--- src/rtl/serial_add_sub_if.sv ---
// serial_add_sub_if
// Bundles the request and result signals of the serial adder/subtractor.
//   master: drives start/op/sat/A/B, observes busy/done/result/flags
//   slave : the adder itself, the mirror image of master
interface serial_add_sub_if #(
  parameter int WIDTH = 16
);
  logic             start;
  logic             op;
  logic             sat;
  logic [WIDTH-1:0] A;
  logic [WIDTH-1:0] B;
  logic             busy;
  logic             done;
  logic [WIDTH-1:0] result;
  logic             cout_or_bout;
  logic             overflow;
  logic             zero;
  logic             negative;

  modport master (
    output start, op, sat, A, B,
    input  busy, done, result, cout_or_bout, overflow, zero, negative
  );

  modport slave (
    input  start, op, sat, A, B,
    output busy, done, result, cout_or_bout, overflow, zero, negative
  );
endinterface

--- src/rtl/serial_add_sub.sv ---
// serial_add_sub
// Multi-cycle adder/subtractor: one DIGIT-wide ripple slice is reused for
// WIDTH/DIGIT cycles, LSB digit first. Subtraction is A + ~B + 1.
// Ports:
//   clk  - rising-edge clock
//   rst  - synchronous active-high reset
//   bus  - serial_add_sub_if slave: start/op/sat/A/B in,
//          busy/done/result/cout_or_bout/overflow/zero/negative out
module serial_add_sub #(
  parameter int WIDTH = 16,
  parameter int DIGIT = 4
) (
  input logic             clk,
  input logic             rst,
  serial_add_sub_if.slave bus
);

  localparam int N     = WIDTH / DIGIT;
  localparam int CNT_W = (N > 1) ? $clog2(N) : 1;

  typedef enum logic {IDLE, RUN} state_t;

  state_t           state_q, state_d;
  logic             accept;
  logic             last_digit;

  logic [WIDTH-1:0] a_sr, b_sr, sum_sr;
  logic             carry_q;
  logic             sat_q;
  logic [CNT_W-1:0] digit_cnt;

  logic [WIDTH-1:0] result_q;
  logic             cout_q, ovf_q, zero_q, neg_q, done_q;

  logic [WIDTH-1:0] b_eff;
  logic [DIGIT:0]   digit_full;
  logic [DIGIT-1:0] digit_sum;
  logic             carry_out;
  logic             c_msb_in;
  logic             ovf_now;
  logic [WIDTH-1:0] raw_sum;
  logic [WIDTH-1:0] final_result;

  // State register.
  always_ff @(posedge clk) begin
    if (rst) state_q <= IDLE;
    else     state_q <= state_d;
  end

  // Next-state logic: accept only from IDLE, leave RUN after the last digit.
  always_comb begin
    state_d    = state_q;
    accept     = 1'b0;
    last_digit = (state_q == RUN) && (digit_cnt == CNT_W'(N - 1));
    case (state_q)
      IDLE: begin
        if (bus.start) begin
          accept  = 1'b1;
          state_d = RUN;
        end
      end
      RUN: begin
        if (last_digit) state_d = IDLE;
      end
      default: state_d = IDLE;
    endcase
  end

  // Digit slice. The operand registers shift right, so the current digit is
  // always in the low DIGIT bits. The carry into the digit MSB is recovered
  // as a^b^sum of that bit, which also works for DIGIT=1. The new digit is
  // shifted into the top of the sum register; the wider concatenation keeps
  // this valid when DIGIT equals WIDTH. On the last digit a_sr's top bit is
  // the sign of A, which picks the saturation clamp.
  always_comb begin
    b_eff        = bus.B ^ {WIDTH{bus.op}};
    digit_full   = {1'b0, a_sr[DIGIT-1:0]} + {1'b0, b_sr[DIGIT-1:0]}
                 + {{DIGIT{1'b0}}, carry_q};
    digit_sum    = digit_full[DIGIT-1:0];
    carry_out    = digit_full[DIGIT];
    c_msb_in     = a_sr[DIGIT-1] ^ b_sr[DIGIT-1] ^ digit_sum[DIGIT-1];
    ovf_now      = c_msb_in ^ carry_out;
    raw_sum      = WIDTH'({digit_sum, sum_sr} >> DIGIT);
    final_result = raw_sum;
    if (sat_q && ovf_now) begin
      final_result = a_sr[DIGIT-1] ? {1'b1, {(WIDTH-1){1'b0}}}
                                   : {1'b0, {(WIDTH-1){1'b1}}};
    end
  end

  // Datapath. Visible outputs change only on the done edge.
  always_ff @(posedge clk) begin
    if (rst) begin
      a_sr      <= '0;
      b_sr      <= '0;
      sum_sr    <= '0;
      carry_q   <= 1'b0;
      sat_q     <= 1'b0;
      digit_cnt <= '0;
      result_q  <= '0;
      cout_q    <= 1'b0;
      ovf_q     <= 1'b0;
      zero_q    <= 1'b1;
      neg_q     <= 1'b0;
      done_q    <= 1'b0;
    end else begin
      done_q <= 1'b0;
      if (accept) begin
        a_sr      <= bus.A;
        b_sr      <= b_eff;
        carry_q   <= bus.op;
        sat_q     <= bus.sat;
        digit_cnt <= '0;
      end else if (state_q == RUN) begin
        a_sr      <= a_sr >> DIGIT;
        b_sr      <= b_sr >> DIGIT;
        sum_sr    <= raw_sum;
        carry_q   <= carry_out;
        digit_cnt <= digit_cnt + CNT_W'(1);
        if (last_digit) begin
          result_q <= final_result;
          cout_q   <= carry_out;
          ovf_q    <= ovf_now;
          zero_q   <= (final_result == '0);
          neg_q    <= final_result[WIDTH-1];
          done_q   <= 1'b1;
        end
      end
    end
  end

  assign bus.busy         = (state_q == RUN);
  assign bus.done         = done_q;
  assign bus.result       = result_q;
  assign bus.cout_or_bout = cout_q;
  assign bus.overflow     = ovf_q;
  assign bus.zero         = zero_q;
  assign bus.negative     = neg_q;

endmodule
--- src/flat_wrapper.sv ---
// flat-port wrapper written by rule: the top's interface ports become plain ports
module serial_add_sub_flat 
#(
  parameter int WIDTH = 16,
  parameter int DIGIT = 4
)
  (clk, rst, bus_start, bus_op, bus_sat, bus_A, bus_B, bus_busy, bus_done, bus_result, bus_cout_or_bout, bus_overflow, bus_zero, bus_negative);
  serial_add_sub_if #(.WIDTH(WIDTH)) bus_i ();
  input logic clk;
  input logic rst;
  input wire logic [$bits(bus_i.start)-1:0] bus_start;
  input wire logic [$bits(bus_i.op)-1:0] bus_op;
  input wire logic [$bits(bus_i.sat)-1:0] bus_sat;
  input wire logic [$bits(bus_i.A)-1:0] bus_A;
  input wire logic [$bits(bus_i.B)-1:0] bus_B;
  output wire logic [$bits(bus_i.busy)-1:0] bus_busy;
  output wire logic [$bits(bus_i.done)-1:0] bus_done;
  output wire logic [$bits(bus_i.result)-1:0] bus_result;
  output wire logic [$bits(bus_i.cout_or_bout)-1:0] bus_cout_or_bout;
  output wire logic [$bits(bus_i.overflow)-1:0] bus_overflow;
  output wire logic [$bits(bus_i.zero)-1:0] bus_zero;
  output wire logic [$bits(bus_i.negative)-1:0] bus_negative;
  assign bus_i.start = bus_start;
  assign bus_i.op = bus_op;
  assign bus_i.sat = bus_sat;
  assign bus_i.A = bus_A;
  assign bus_i.B = bus_B;
  assign bus_busy = bus_i.busy;
  assign bus_done = bus_i.done;
  assign bus_result = bus_i.result;
  assign bus_cout_or_bout = bus_i.cout_or_bout;
  assign bus_overflow = bus_i.overflow;
  assign bus_zero = bus_i.zero;
  assign bus_negative = bus_i.negative;
  serial_add_sub #(.WIDTH(WIDTH), .DIGIT(DIGIT)) u_core (.clk(clk), .rst(rst), .bus(bus_i));
endmodule
--- config.mk ---
export PLATFORM = asap7
export DESIGN_NAME = serial_add_sub_flat
export DESIGN_NICKNAME = d
export VERILOG_FILES = /design/src/rtl/serial_add_sub_if.sv /design/src/rtl/serial_add_sub.sv /design/src/flat_wrapper.sv
export SDC_FILE = /design/constraint.sdc
export NUM_CORES = 1
export LEC_CHECK = 0
export ABC_AREA = 1
export ABC_CLOCK_PERIOD_IN_PS = 270
export BUFFER_PORTS_ARGS = -buffer_cell BUFx2_ASAP7_75t_R
export CAP_MARGIN = 40
export CORE_MARGIN = 3
export CORE_UTILIZATION = 52
export CORNER = BC
export CTS_CLUSTER_SIZE = 12
export DETAILED_ROUTE_END_ITERATION = 16
export PLACE_DENSITY = 0.78
export SLEW_MARGIN = 20
export SYNTH_ARGS = -nofsm -noshare
export SYNTH_HDL_FRONTEND = slang
export SYNTH_SLANG_ARGS = --single-unit
--- constraint.sdc ---
# times in ps, capacitances in fF
create_clock -name clk -period 270 [get_ports clk]
set_clock_uncertainty 20 [all_clocks]
set_input_delay 27 -clock clk [delete_from_list [all_inputs] [get_ports clk]]
set_output_delay 27 -clock clk [all_outputs]
set_load 1 [all_outputs]
==> out/qor.csv, run 1 <==
stage,metric,value,unit
final_layout,FF/Latch Area,20.1,µm²
clock_tree,H-Tree Depth,3,
logic_synthesis,synthesized cell area,50.2,µm²
power_and_ir_drop,Power Density,13400,nW/µm²
hold_path,Hold Crit Start,rst,
timing,max-slew violation count,0,
place,Post-DP HPWL,784,µm
timing,RSZ-0062 raised after global routing,yes,
logic_synthesis,syn_nets,411,
route,DRT iter0 DRCs,46,
floorplanning,initial core utilization,0.543,
timing,Final Hold Fails,0,
global_route,GRT Max-Usage Layer,M2,
global_route,GR Overflow Total,0,
clock_tree,Num CTS Buffers,9,
global_route,first-pass GRT wire length,1650,µm
final_layout,share of cells above drive strength 1,0.475,
route,detailed-router iteration count before antenna repair,3,
outcome,violated checks,negative setup slack,
route,ANT nets after route,0,
floorplanning,Die W,15.8,µm
clock_tree,clk sink count,69,
floorplanning,core area,92.4,µm²
global_route,Total GRT Usage,0.0514,
global_route,number of global-route vias before repair,3337,
floorplanning,DIE AREA,250,µm²
worst_setup_path,reg-to-reg startpoint,u_core.b_sr[0],
clock_tree,Skew-Pair Late Insertion Delay,46,ps
timing,maximum clock frequency,3680,MHz
logic_synthesis,Synth Instances,371,
worst_setup_path,path type of the worst setup path,reg -> reg,
route,DR vias,3586,
final_layout,antenna fix cells,0,
clock_tree,CTS tree,built,
global_route,largest net degree at the start of global routing,30,
final_layout,Final #Nets,538,
clock_tree,clk slew on worst S/H paths,27,ps
timing,Hold Slack,2.07,ps
outcome,status,"complete, but fails checks",
logic_synthesis,Yosys warning total,1,
route,via/cell ratio,6.26,
timing,final worst slack,-1.63,ps
route,DRC Markers,0,
hold_path,Hold Path Class,in -> reg,
timing,Tmin final,272,ps
logic_synthesis,post-synthesis sequential area ratio,0.401,
worst_setup_path,CP Launch Type,register,
place,number of port buffers,58,
global_route,routing usage on M4,0.0254,
final_layout,post-layout util,0.687,
timing,final setup fails,2,
floorplanning,die height,15.8,µm
timing,Tightest Pin Transition,126,ps
clock_tree,Max Buffers Root-to-Sink,2,
floorplanning,I/O Pins,59,
global_route,grt M3 use,0.0934,
timing,Fin Setup TNS,-2.44,ps
logic_synthesis,average size of a mapped cell,0.135,µm²
final_layout,area growth from synthesis to layout,26.3,%
final_layout,# fillers,448,
clock_tree,clock root buffer master,BUFx2,
logic_synthesis,"flops & latches, synth",69,
timing,Slew headroom,0.607,
run,max-cap violations,0,
route,DR WL/cell,1.84,µm
worst_setup_path,maximum fanout count along the critical path,6,
worst_setup_path,Crit path arrival time,284,ps
final_layout,Multi-input gate area,26.1,µm²
route,drt total wl,1050,µm
worst_setup_path,crit end category,register,
global_route,M2 Usage GRT,0.108,
worst_setup_path,critical path startpoint,u_core.b_sr[0],
place,RePlAce Congestion,0.555,
timing,fin crit share,1.01,
power_and_ir_drop,LEAKAGE,0.0394,µW
logic_synthesis,unique cell type count in the Yosys netlist,24,
place,pre-CTS setup slack,-2.62,ps
floorplanning,Rows,35,
worst_setup_path,"Data required, critical path",283,ps
power_and_ir_drop,maximum VDD drop,4.21,mV
[kinds of logic after synthesis]
family	after synthesis	synth area share
and+or+nand+nor	71	0.130
DFF	69	0.401
xor gates and xnor gates	15	0.0479
buffers and inverters	82	0.0857
adders and majority gates	3	0.0122
AOI/OAI and AO/OA	131	0.324
[stage by stage]
step / power, µW / area, µm² / std cells
global route: 877 / 63.4 / 573
finish: 853 / 63.4 / 573
global placement: 590 / 56.8 / 497
CTS: 852 / 62.4 / 567
detailed placement: 591 / 56.8 / 497
floorplan: 560 / 50.2 / 371
[critical path: stages (launching register included)]
cell,delay (ps)
DFFHQNx1,48
FAx1,29
FAx1,17
BUFx3,21
FAx1,21
INVx1,15
BUFx3,19
NAND2x1,9
AOI21x1,18
NAND2x1,15
AOI21x1,12
AOI211x1,13
[state kept, by name, indices dropped and copies added (netlist names), 2 cells and up]
name               flops
u_core.digit_cnt       2
u_core.a_sr           16
u_core.sum_sr         12
u_core.bus.result     16
u_core.b_sr           16
[cell usage after synthesis (all sizes together)]
cell type | n | area (µm²)
DFFHQN | 69 | 20.1
INV | 60 | 2.62
OA21 | 41 | 4.18
NAND2 | 23 | 2.01
NOR2 | 23 | 2.07
BUF | 22 | 1.68
AND2 | 19 | 1.66
AO22 | 18 | 2.36
AOI21 | 18 | 2.10
AO21 | 15 | 1.31
AOI221 | 14 | 2.86
OAI22 | 11 | 1.60
XOR2 | 9 | 1.44
OAI21 | 8 | 0.933
XNOR2 | 6 | 0.962
OA22 | 4 | 0.583
FA | 3 | 0.612
NAND3 | 3 | 0.481
AND3 | 2 | 0.175
AND4 | 1 | 0.102
AOI211 | 1 | 0.175
AOI22 | 1 | 0.146
[final timing paths]
| kind | to | slack (ps) | cells past startpoint |
|---|---|---|---|
| worst min-delay path | u_core.bus.result[11] | 2 | 3 |
| worst max-delay path | u_core.bus.result[0] | -2 | 11 |
| worst max register to register | u_core.bus.result[0] | -2 | 11 |
| worst min register to register | u_core.sum_sr[4] | 19 | 1 |
[timing repair]
item	CTS	global route
endpoints found under the hold margin	27	3
setup buffers	4	2
pin swaps	5	6
resized for setup	1	11
cloned	0	1
hold buffers	50	3
endpoints found under the setup margin	10	13
[placed cells by master, fill, tap and decap left out]
master    count
AND2x2       19
AND3x1        2
AND4x1        1
AO21x1       15
AO22x1       18
AOI211x1      1
AOI21x1      18
AOI221x1     14
AOI22x1       1
BUFx12        2
BUFx12f       1
BUFx2       121
BUFx3        20
BUFx4f        2
BUFx6f        6
DFFHQNx1     69
FAx1          3
INVx1        60
INVx3         2
NAND2x1      18
NAND2x2       5
NAND3x1       3
NOR2x1       22
NOR2x2        1
OA21x2       41
OA22x2        4
OAI21x1       8
OAI22x1      11
XNOR2x2       6
XOR2x2        9
[routing by layer]
layer  part of all wire  routed length, µm
M5                0.068                 72
M7                    0                  0
M6                    0                  0
M4                 0.11                113
M2                 0.37                391
M3                 0.45                477
[report_power, final]
group          internal (µW)  total (µW)  switching, µW  leakage [µW]
combinational           91.7         174           82.7        0.0270
clock                    120         256            136       0.00116
sequential               406         422           15.5        0.0112
total                    618         853            234        0.0394
[layout make-up]
| cell class | instances | area share |
|---|---|---|
| clock buffers | 14 | 0.0225 |
| clock inverters | 2 | 0.00230 |
| inverters | 60 | 0.0414 |
| multi-input cells | 220 | 0.411 |
| flip-flops and latches | 69 | 0.317 |
| well taps | 70 | 0.0322 |
| repair buffers | 138 | 0.173 |
(Power assumes the default switching activity.)
==> run 2: changes to the inputs <==
--- a/config.mk
+++ b/config.mk
@@ -10,11 +10,12 @@
 export BUFFER_PORTS_ARGS = -buffer_cell BUFx2_ASAP7_75t_R
 export CAP_MARGIN = 40
 export CORE_MARGIN = 3
-export CORE_UTILIZATION = 52
+export CORE_UTILIZATION = 53
 export CORNER = BC
+export CTS_BUF_LIST = BUFx8_ASAP7_75t_R
 export CTS_CLUSTER_SIZE = 12
 export DETAILED_ROUTE_END_ITERATION = 16
-export PLACE_DENSITY = 0.78
+export PLACE_DENSITY = 0.79
 export SLEW_MARGIN = 20
 export SYNTH_ARGS = -nofsm -noshare
 export SYNTH_HDL_FRONTEND = slang
==> constraint.sdc (replaced) <==
# times in ps, capacitances in fF
create_clock -name clk -period 270 [get_ports clk]
set_clock_uncertainty 20 [all_clocks]
set_input_delay 0 -clock clk [delete_from_list [all_inputs] [get_ports clk]]
set_output_delay 0 -clock clk [all_outputs]
set_load 1 [all_outputs]
==> run 2 against run 1 <==
Compared with the run above:
- the run still ends with negative setup slack unresolved
- routed wire length increased by 10%
- critical path depth increased by 2
- sequential power increased by 1%
- final area is 7.7% higher
- critical path type unchanged
- critical endpoint is now u_core.bus.zero
==> out/qor.csv, run 2 (synthesis gave the netlist of run 1 again) <==
stage,metric,value,unit,change
outcome,status,"complete, but fails checks",,unchanged
outcome,violated checks,negative setup slack,,unchanged
floorplanning,core area,91.3,µm²,was 92.4 µm²
final_layout,share of cells above drive strength 1,0.531,,was 0.475
run,max-cap violations,0,,unchanged
worst_setup_path,Crit path top cell by count,AOI21x1,,was FAx1
final_layout,final std cells w/o fill,627,,was 573
route,DR vias,3932,,was 3586
timing,RSZ-0062 raised after global routing,yes,,unchanged
route,drt total wl,1160,µm,was 1050 µm
clock_tree,Skew-Pair Late Insertion Delay,40,ps,was 46 ps
power_and_ir_drop,LEAKAGE,0.0432,µW,was 0.0394 µW
worst_setup_path,crit end category,register,,unchanged
global_route,first-pass GRT wire length,1820,µm,was 1650 µm
final_layout,"commonest non-fill, non-tap cell in the layout",BUFx2,,unchanged
power_and_ir_drop,maximum VDD drop,5.24,mV,was 4.21 mV
route,ANT nets after route,0,,unchanged
worst_setup_path,"Data required, critical path",282,ps,was 283 ps
clock_tree,H-Tree Depth,3,,unchanged
timing,Slew headroom,0.645,,was 0.607
clock_tree,clk slew on worst S/H paths,12,ps,was 27 ps
route,via/cell ratio,6.27,,was 6.26
timing,maximum clock frequency,3690,MHz,was 3680 MHz
floorplanning,initial core utilization,0.550,,was 0.543
place,pre-CTS setup slack,-1.96,ps,was -2.62 ps
worst_setup_path,Crit path arrival time,282,ps,was 284 ps
place,Post-DP HPWL,769,µm,was 784 µm
floorplanning,I/O Pins,59,,unchanged
timing,fin crit share,1.00,,was 1.01
timing,final setup fails,1,,was 2
clock_tree,Num CTS Buffers,9,,unchanged
worst_setup_path,maximum fanout count along the critical path,6,,unchanged
final_layout,area growth from synthesis to layout,36.1,%,was 26.3%
worst_setup_path,crit path max-delay cell type,DFFHQNx1,,unchanged
floorplanning,DIE AREA,247,µm²,was 250 µm²
place,placed cell count,497,,unchanged
floorplanning,Rows,35,,unchanged
timing,final worst slack,-0.656,ps,was -1.63 ps
global_route,largest net degree at the start of global routing,29,,was 30
route,DR WL/cell,1.85,µm,was 1.84 µm
route,DRC Markers,0,,unchanged
worst_setup_path,path type of the worst setup path,reg -> reg,,unchanged
final_layout,antenna fix cells,0,,unchanged
clock_tree,Max Buffers Root-to-Sink,2,,unchanged
final_layout,Final #Nets,592,,was 538
final_layout,# fillers,408,,was 448
final_layout,most frequent cells in the layout,"BUFx2, DFFHQNx1, INVx1, OA21x2, NOR2x1",,unchanged
place,Placement Cell Area,56.8,µm²,unchanged
global_route,number of global-route vias before repair,3812,,was 3337
final_layout,FF/Latch Area,20.1,µm²,unchanged
global_route,GR Overflow Total,0,,unchanged
power_and_ir_drop,Power Density,14200,nW/µm²,was 13400 nW/µm²
clock_tree,clk sink count,69,,unchanged
worst_setup_path,CP bufs+invs,3,,unchanged
timing,Tightest Pin Transition,114,ps,was 126 ps
clock_tree,CTS tree,built,,unchanged
route,detailed-router iteration count before antenna repair,3,,unchanged
worst_setup_path,crit-path cells,"FAx1, FAx1, BUFx3, AOI21x1, INVx1, AOI21x1, BUFx3, NAND2x2, AOI21x1, NAND2x1, AOI21x1, NAND3x1, OAI21x1",,"was FAx1, FAx1, BUFx3, FAx1, INVx1, BUFx3, NAND2x1, AOI21x1, NAND2x1, AOI21x1, AOI211x1"
timing,Final Hold Fails,0,,unchanged
clock_tree,clock root buffer master,BUFx8,,was BUFx2
global_route,Total GRT Usage,0.0562,,was 0.0514
worst_setup_path,CP Launch Type,register,,unchanged
timing,Hold Slack,2.24,ps,was 2.07 ps
place,number of port buffers,58,,unchanged
hold_path,Hold Path Class,in -> reg,,unchanged
place,RePlAce Congestion,0.555,,about the same
final_layout,post-layout instance area,68.3,µm²,was 63.4 µm²
worst_setup_path,"delay-heaviest family, CP",compound AO/OA/AOI/OAI gates,,was adder cells
timing,Tmin final,271,ps,was 272 ps
route,DRT iter0 DRCs,50,,was 46
worst_setup_path,"Largest stage delay, worst path",44,ps,was 48 ps
timing,max-slew violation count,0,,unchanged
final_layout,Multi-input gate area,26.2,µm²,was 26.1 µm²
power_and_ir_drop,Pwr Total,971,µW,was 853 µW
floorplanning,die height,15.7,µm,was 15.8 µm
floorplanning,Die W,15.7,µm,was 15.8 µm
-- run 2: cell count changes in the layout (fill, tap and decap cells not counted), sizes merged --
| cell | before | now |
|---|---|---|
| INV | 62 | 65 |
| BUF | 152 | 203 |
-- run 2: final timing paths --
check / from / to / slack, ps / cells past startpoint
max: u_core.b_sr[0] / u_core.bus.zero / -0.7 / 13
min: bus_op / u_core.carry_q / 2 / 4
max reg2reg: u_core.b_sr[0] / u_core.bus.zero / -0.7 / 13
min reg2reg: u_core.sum_sr[4] / u_core.sum_sr[4] / 19 / 1
-- run 2: metrics by stage --
| stage | TNS, ps | util |
|---|---|---|
| floorplan | -525 | - |
| global placement | 0 | 0.622 |
| detailed placement | -1.96 | 0.622 |
| CTS | 0 | 0.737 |
| global route | -58.5 | 0.748 |
| finish | -0.656 | 0.748 |
-- run 2: cell type report --
type | instances | area share
clock buffer | 11 | 0.0282
clock inverter | 5 | 0.00598
inverter | 60 | 0.0384
multi-input combinational | 220 | 0.384
sequential | 69 | 0.295
tap | 70 | 0.0299
timing repair buffer | 192 | 0.219
-- run 2: layer usage --
metal  routed length, µm  GRT usage  share of wire  vias to the layer above
M5                    63     0.0219          0.054                        0
M4                   112     0.0238          0.097                       46
M6                     0          0              0                        0
M3                   580      0.112           0.50                      192
M1                     -          -              -                     1591
M2                   403      0.115           0.35                     2103
M7                     0          0              0                        -
-- run 2: repair_timing --
item / CTS / global route
setup buffers: 6 / 0
hold buffers: 105 / 2
setup endpoints to repair: 7 / 14
pin swaps: 4 / 8
gates cloned: 0 / 1
gates resized for setup: 1 / 16
endpoints found under the hold margin: 55 / 2
-- run 2: worst register-to-register path, stage by stage, from the launching register on --
cell	delay [ps]
DFFHQNx1	44
FAx1	27
FAx1	19
BUFx3	22
AOI21x1	13
INVx1	10
AOI21x1	16
BUFx3	18
NAND2x2	6
AOI21x1	22
NAND2x1	12
AOI21x1	14
NAND3x1	10
OAI21x1	9
-- run 2: where the power goes --
part           total (µW)  switching [µW]  internal (µW)
Sequential            427            16.9            410
Clock                 348             155            193
Combinational         197            89.0            108
==> run 3: changes to the inputs <==
--- a/config.mk
+++ b/config.mk
@@ -7,7 +7,7 @@
 export LEC_CHECK = 0
 export ABC_AREA = 1
 export ABC_CLOCK_PERIOD_IN_PS = 270
-export BUFFER_PORTS_ARGS = -buffer_cell BUFx2_ASAP7_75t_R
+export BUFFER_PORTS_ARGS = -buffer_cell BUFx3_ASAP7_75t_R
 export CAP_MARGIN = 40
 export CORE_MARGIN = 3
 export CORE_UTILIZATION = 53
==> run 3 against run 2 <==
Compared with the run above:
- the flow still finishes with violations (negative setup slack)
- first-iteration DRC count shrank 6.0%
- combinational power is essentially flat
- die area is the same
- via count grew 0.99%
- utilization grew 0.45 points
- register-to-register slack is essentially flat
- critical path type unchanged
==> out/qor.csv, run 3 (synthesis gave the netlist of run 1 again) <==
stage,metric,value,unit,change
outcome,status,"complete, but fails checks",,unchanged
outcome,violated checks,negative setup slack,,unchanged
final_layout,final std cells w/o fill,629,,was 627
floorplanning,die height,15.7,µm,unchanged
final_layout,FF/Latch Area,20.1,µm²,unchanged
timing,Tightest Pin Transition,133,ps,was 114 ps
route,ANT nets after route,0,,unchanged
place,placed cell count,497,,unchanged
final_layout,share of cells above drive strength 1,0.517,,was 0.531
final_layout,# fillers,412,,was 408
global_route,Total GRT Usage,0.0572,,was 0.0562
worst_setup_path,worst setup path end,u_core.bus.zero,,unchanged
timing,fin crit share,1.01,,was 1.00
clock_tree,Max Buffers Root-to-Sink,2,,unchanged
clock_tree,CTS tree,built,,unchanged
power_and_ir_drop,Power Density,14200,nW/µm²,about the same
route,DRC Markers,0,,unchanged
route,via/cell ratio,6.31,,was 6.27
floorplanning,DIE AREA,247,µm²,unchanged
place,RePlAce Congestion,0.553,,was 0.555
final_layout,antenna fix cells,0,,unchanged
global_route,number of global-route vias before repair,3733,,was 3812
final_layout,most frequent cells in the layout,"BUFx2, BUFx3, DFFHQNx1, INVx1, OA21x2",,"was BUFx2, DFFHQNx1, INVx1, OA21x2, NOR2x1"
timing,Fin Setup TNS,-3.19,ps,was -0.656 ps
timing,RSZ-0062 raised after global routing,yes,,unchanged
final_layout,Final #Nets,594,,was 592
route,drt total wl,1200,µm,was 1160 µm
worst_setup_path,maximum fanout count along the critical path,6,,unchanged
global_route,largest net degree at the start of global routing,29,,unchanged
final_layout,Multi-input gate area,25.8,µm²,was 26.2 µm²
floorplanning,I/O Pins,59,,unchanged
floorplanning,Rows,35,,unchanged
floorplanning,initial core utilization,0.550,,unchanged
worst_setup_path,Worst R2R End,u_core.bus.zero,,unchanged
final_layout,"commonest non-fill, non-tap cell in the layout",BUFx2,,unchanged
worst_setup_path,worst-case reg-to-reg path depth,13,,unchanged
worst_setup_path,R2R Setup Slk,-2,ps,was -0.7 ps
timing,maximum clock frequency,3680,MHz,was 3690 MHz
route,detailed-router iteration count before antenna repair,4,,was 3
floorplanning,core area,91.3,µm²,unchanged
worst_setup_path,Crit path arrival time,283,ps,was 282 ps
run,max-cap violations,0,,unchanged
final_layout,area growth from synthesis to layout,36.9,%,was 36.1%
global_route,GR Overflow Total,0,,unchanged
timing,final worst slack,-1.73,ps,was -0.656 ps
timing,Final Hold Fails,0,,unchanged
power_and_ir_drop,maximum VDD drop,5.20,mV,was 5.24 mV
timing,final setup fails,2,,was 1
place,Post-DP HPWL,775,µm,was 769 µm
floorplanning,Die W,15.7,µm,unchanged
clock_tree,clk slew on worst S/H paths,11,ps,was 12 ps
global_route,first-pass GRT wire length,1820,µm,unchanged
clock_tree,H-Tree Depth,3,,unchanged
worst_setup_path,path type of the worst setup path,reg -> reg,,unchanged
hold_path,Hold Crit Start,bus_A[15],,was bus_op
route,DR WL/cell,1.91,µm,was 1.85 µm
worst_setup_path,CP Launch Type,register,,unchanged
route,DRT iter0 DRCs,47,,was 50
power_and_ir_drop,Pwr Total,978,µW,was 971 µW
timing,Slew headroom,0.584,,was 0.645
power_and_ir_drop,LEAKAGE,0.0440,µW,was 0.0432 µW
worst_setup_path,"Data required, critical path",281,ps,was 282 ps
worst_setup_path,crit end category,register,,unchanged
clock_tree,Skew-Pair Late Insertion Delay,40,ps,about the same
clock_tree,clk sink count,69,,unchanged
clock_tree,Num CTS Buffers,9,,unchanged
timing,Tmin final,272,ps,was 271 ps
worst_setup_path,reg-to-reg startpoint,u_core.b_sr[0],,unchanged
timing,max-slew violation count,0,,unchanged
route,DR vias,3971,,was 3932
place,number of port buffers,58,,unchanged
clock_tree,clock root buffer master,BUFx8,,unchanged
worst_setup_path,critical path startpoint,u_core.b_sr[0],,unchanged
hold_path,Hold Path Class,in -> reg,,unchanged
-- run 3: stage by stage --
| stage | utilization | area, µm² | hold WS, ps | worst slack [ps] |
|---|---|---|---|---|
| detailed placement | 0.631 | 57.6 | -2.94 | -2.93 |
| finish | 0.752 | 68.7 | 2.56 | -1.73 |
| CTS | 0.742 | 67.7 | -15.0 | 0.193 |
| global placement | 0.631 | 57.6 | -2.92 | 2.20 |
| global route | 0.752 | 68.7 | 2.76 | -9.86 |
| floorplan | - | 50.2 | -14.9 | -34.7 |
-- run 3: area by class of cell --
cell class | count | share of cell area
clock buffers | 12 | 0.0306
clock inverters | 4 | 0.00382
inverters | 60 | 0.0382
multi-input cells | 220 | 0.375
flip-flops and latches | 69 | 0.293
well taps | 70 | 0.0297
repair buffers | 194 | 0.230
-- run 3: routing by layer --
layer  up-vias  wire [µm]  track usage
M1        1595          -            -
M2        2094        411        0.113
M3         226        597        0.115
M4          56        124       0.0245
M5           0         71       0.0253
M6           0          0            0
M7           -          0            0
-- run 3: worst max-delay path, cell delays in order, from the launching register on --
cell	delay, ps
DFFHQNx1	44
FAx1	28
FAx1	17
BUFx3	21
AOI21x1	13
INVx1	11
AOI21x1	17
BUFx3	17
NAND2x1	7
AOI21x1	22
NAND2x1	11
AOI21x1	14
NAND3x1	10
OAI21x1	9
-- run 3: worst min-delay path by stage --
stage                       to  slack, ps  cells after the start
2_1_floorplan   u_core.a_sr[0]        -15                      2
3_3_place_gp      u_core.sat_q         -3                      2
3_5_place_dp      u_core.sat_q         -3                      2
4_1_cts         u_core.b_sr[3]        -15                      4
5_1_grt           u_core.sat_q          3                      6
6_report       u_core.a_sr[15]          3                      6
-- run 3: where the power goes --
group          switching [µW]  internal (µW)
Sequential               17.2            410
Combinational            88.5            111
Clock                     145            206
-- run 3: timing repair --
action / 4_1_cts / 5_1_grt
pin swaps: 2 / 5
setup buffers: 2 / 5
setup endpoints to repair: 7 / 10
hold buffers: 104 / 5
resized for setup: 0 / 3
endpoints found under the hold margin: 55 / 4
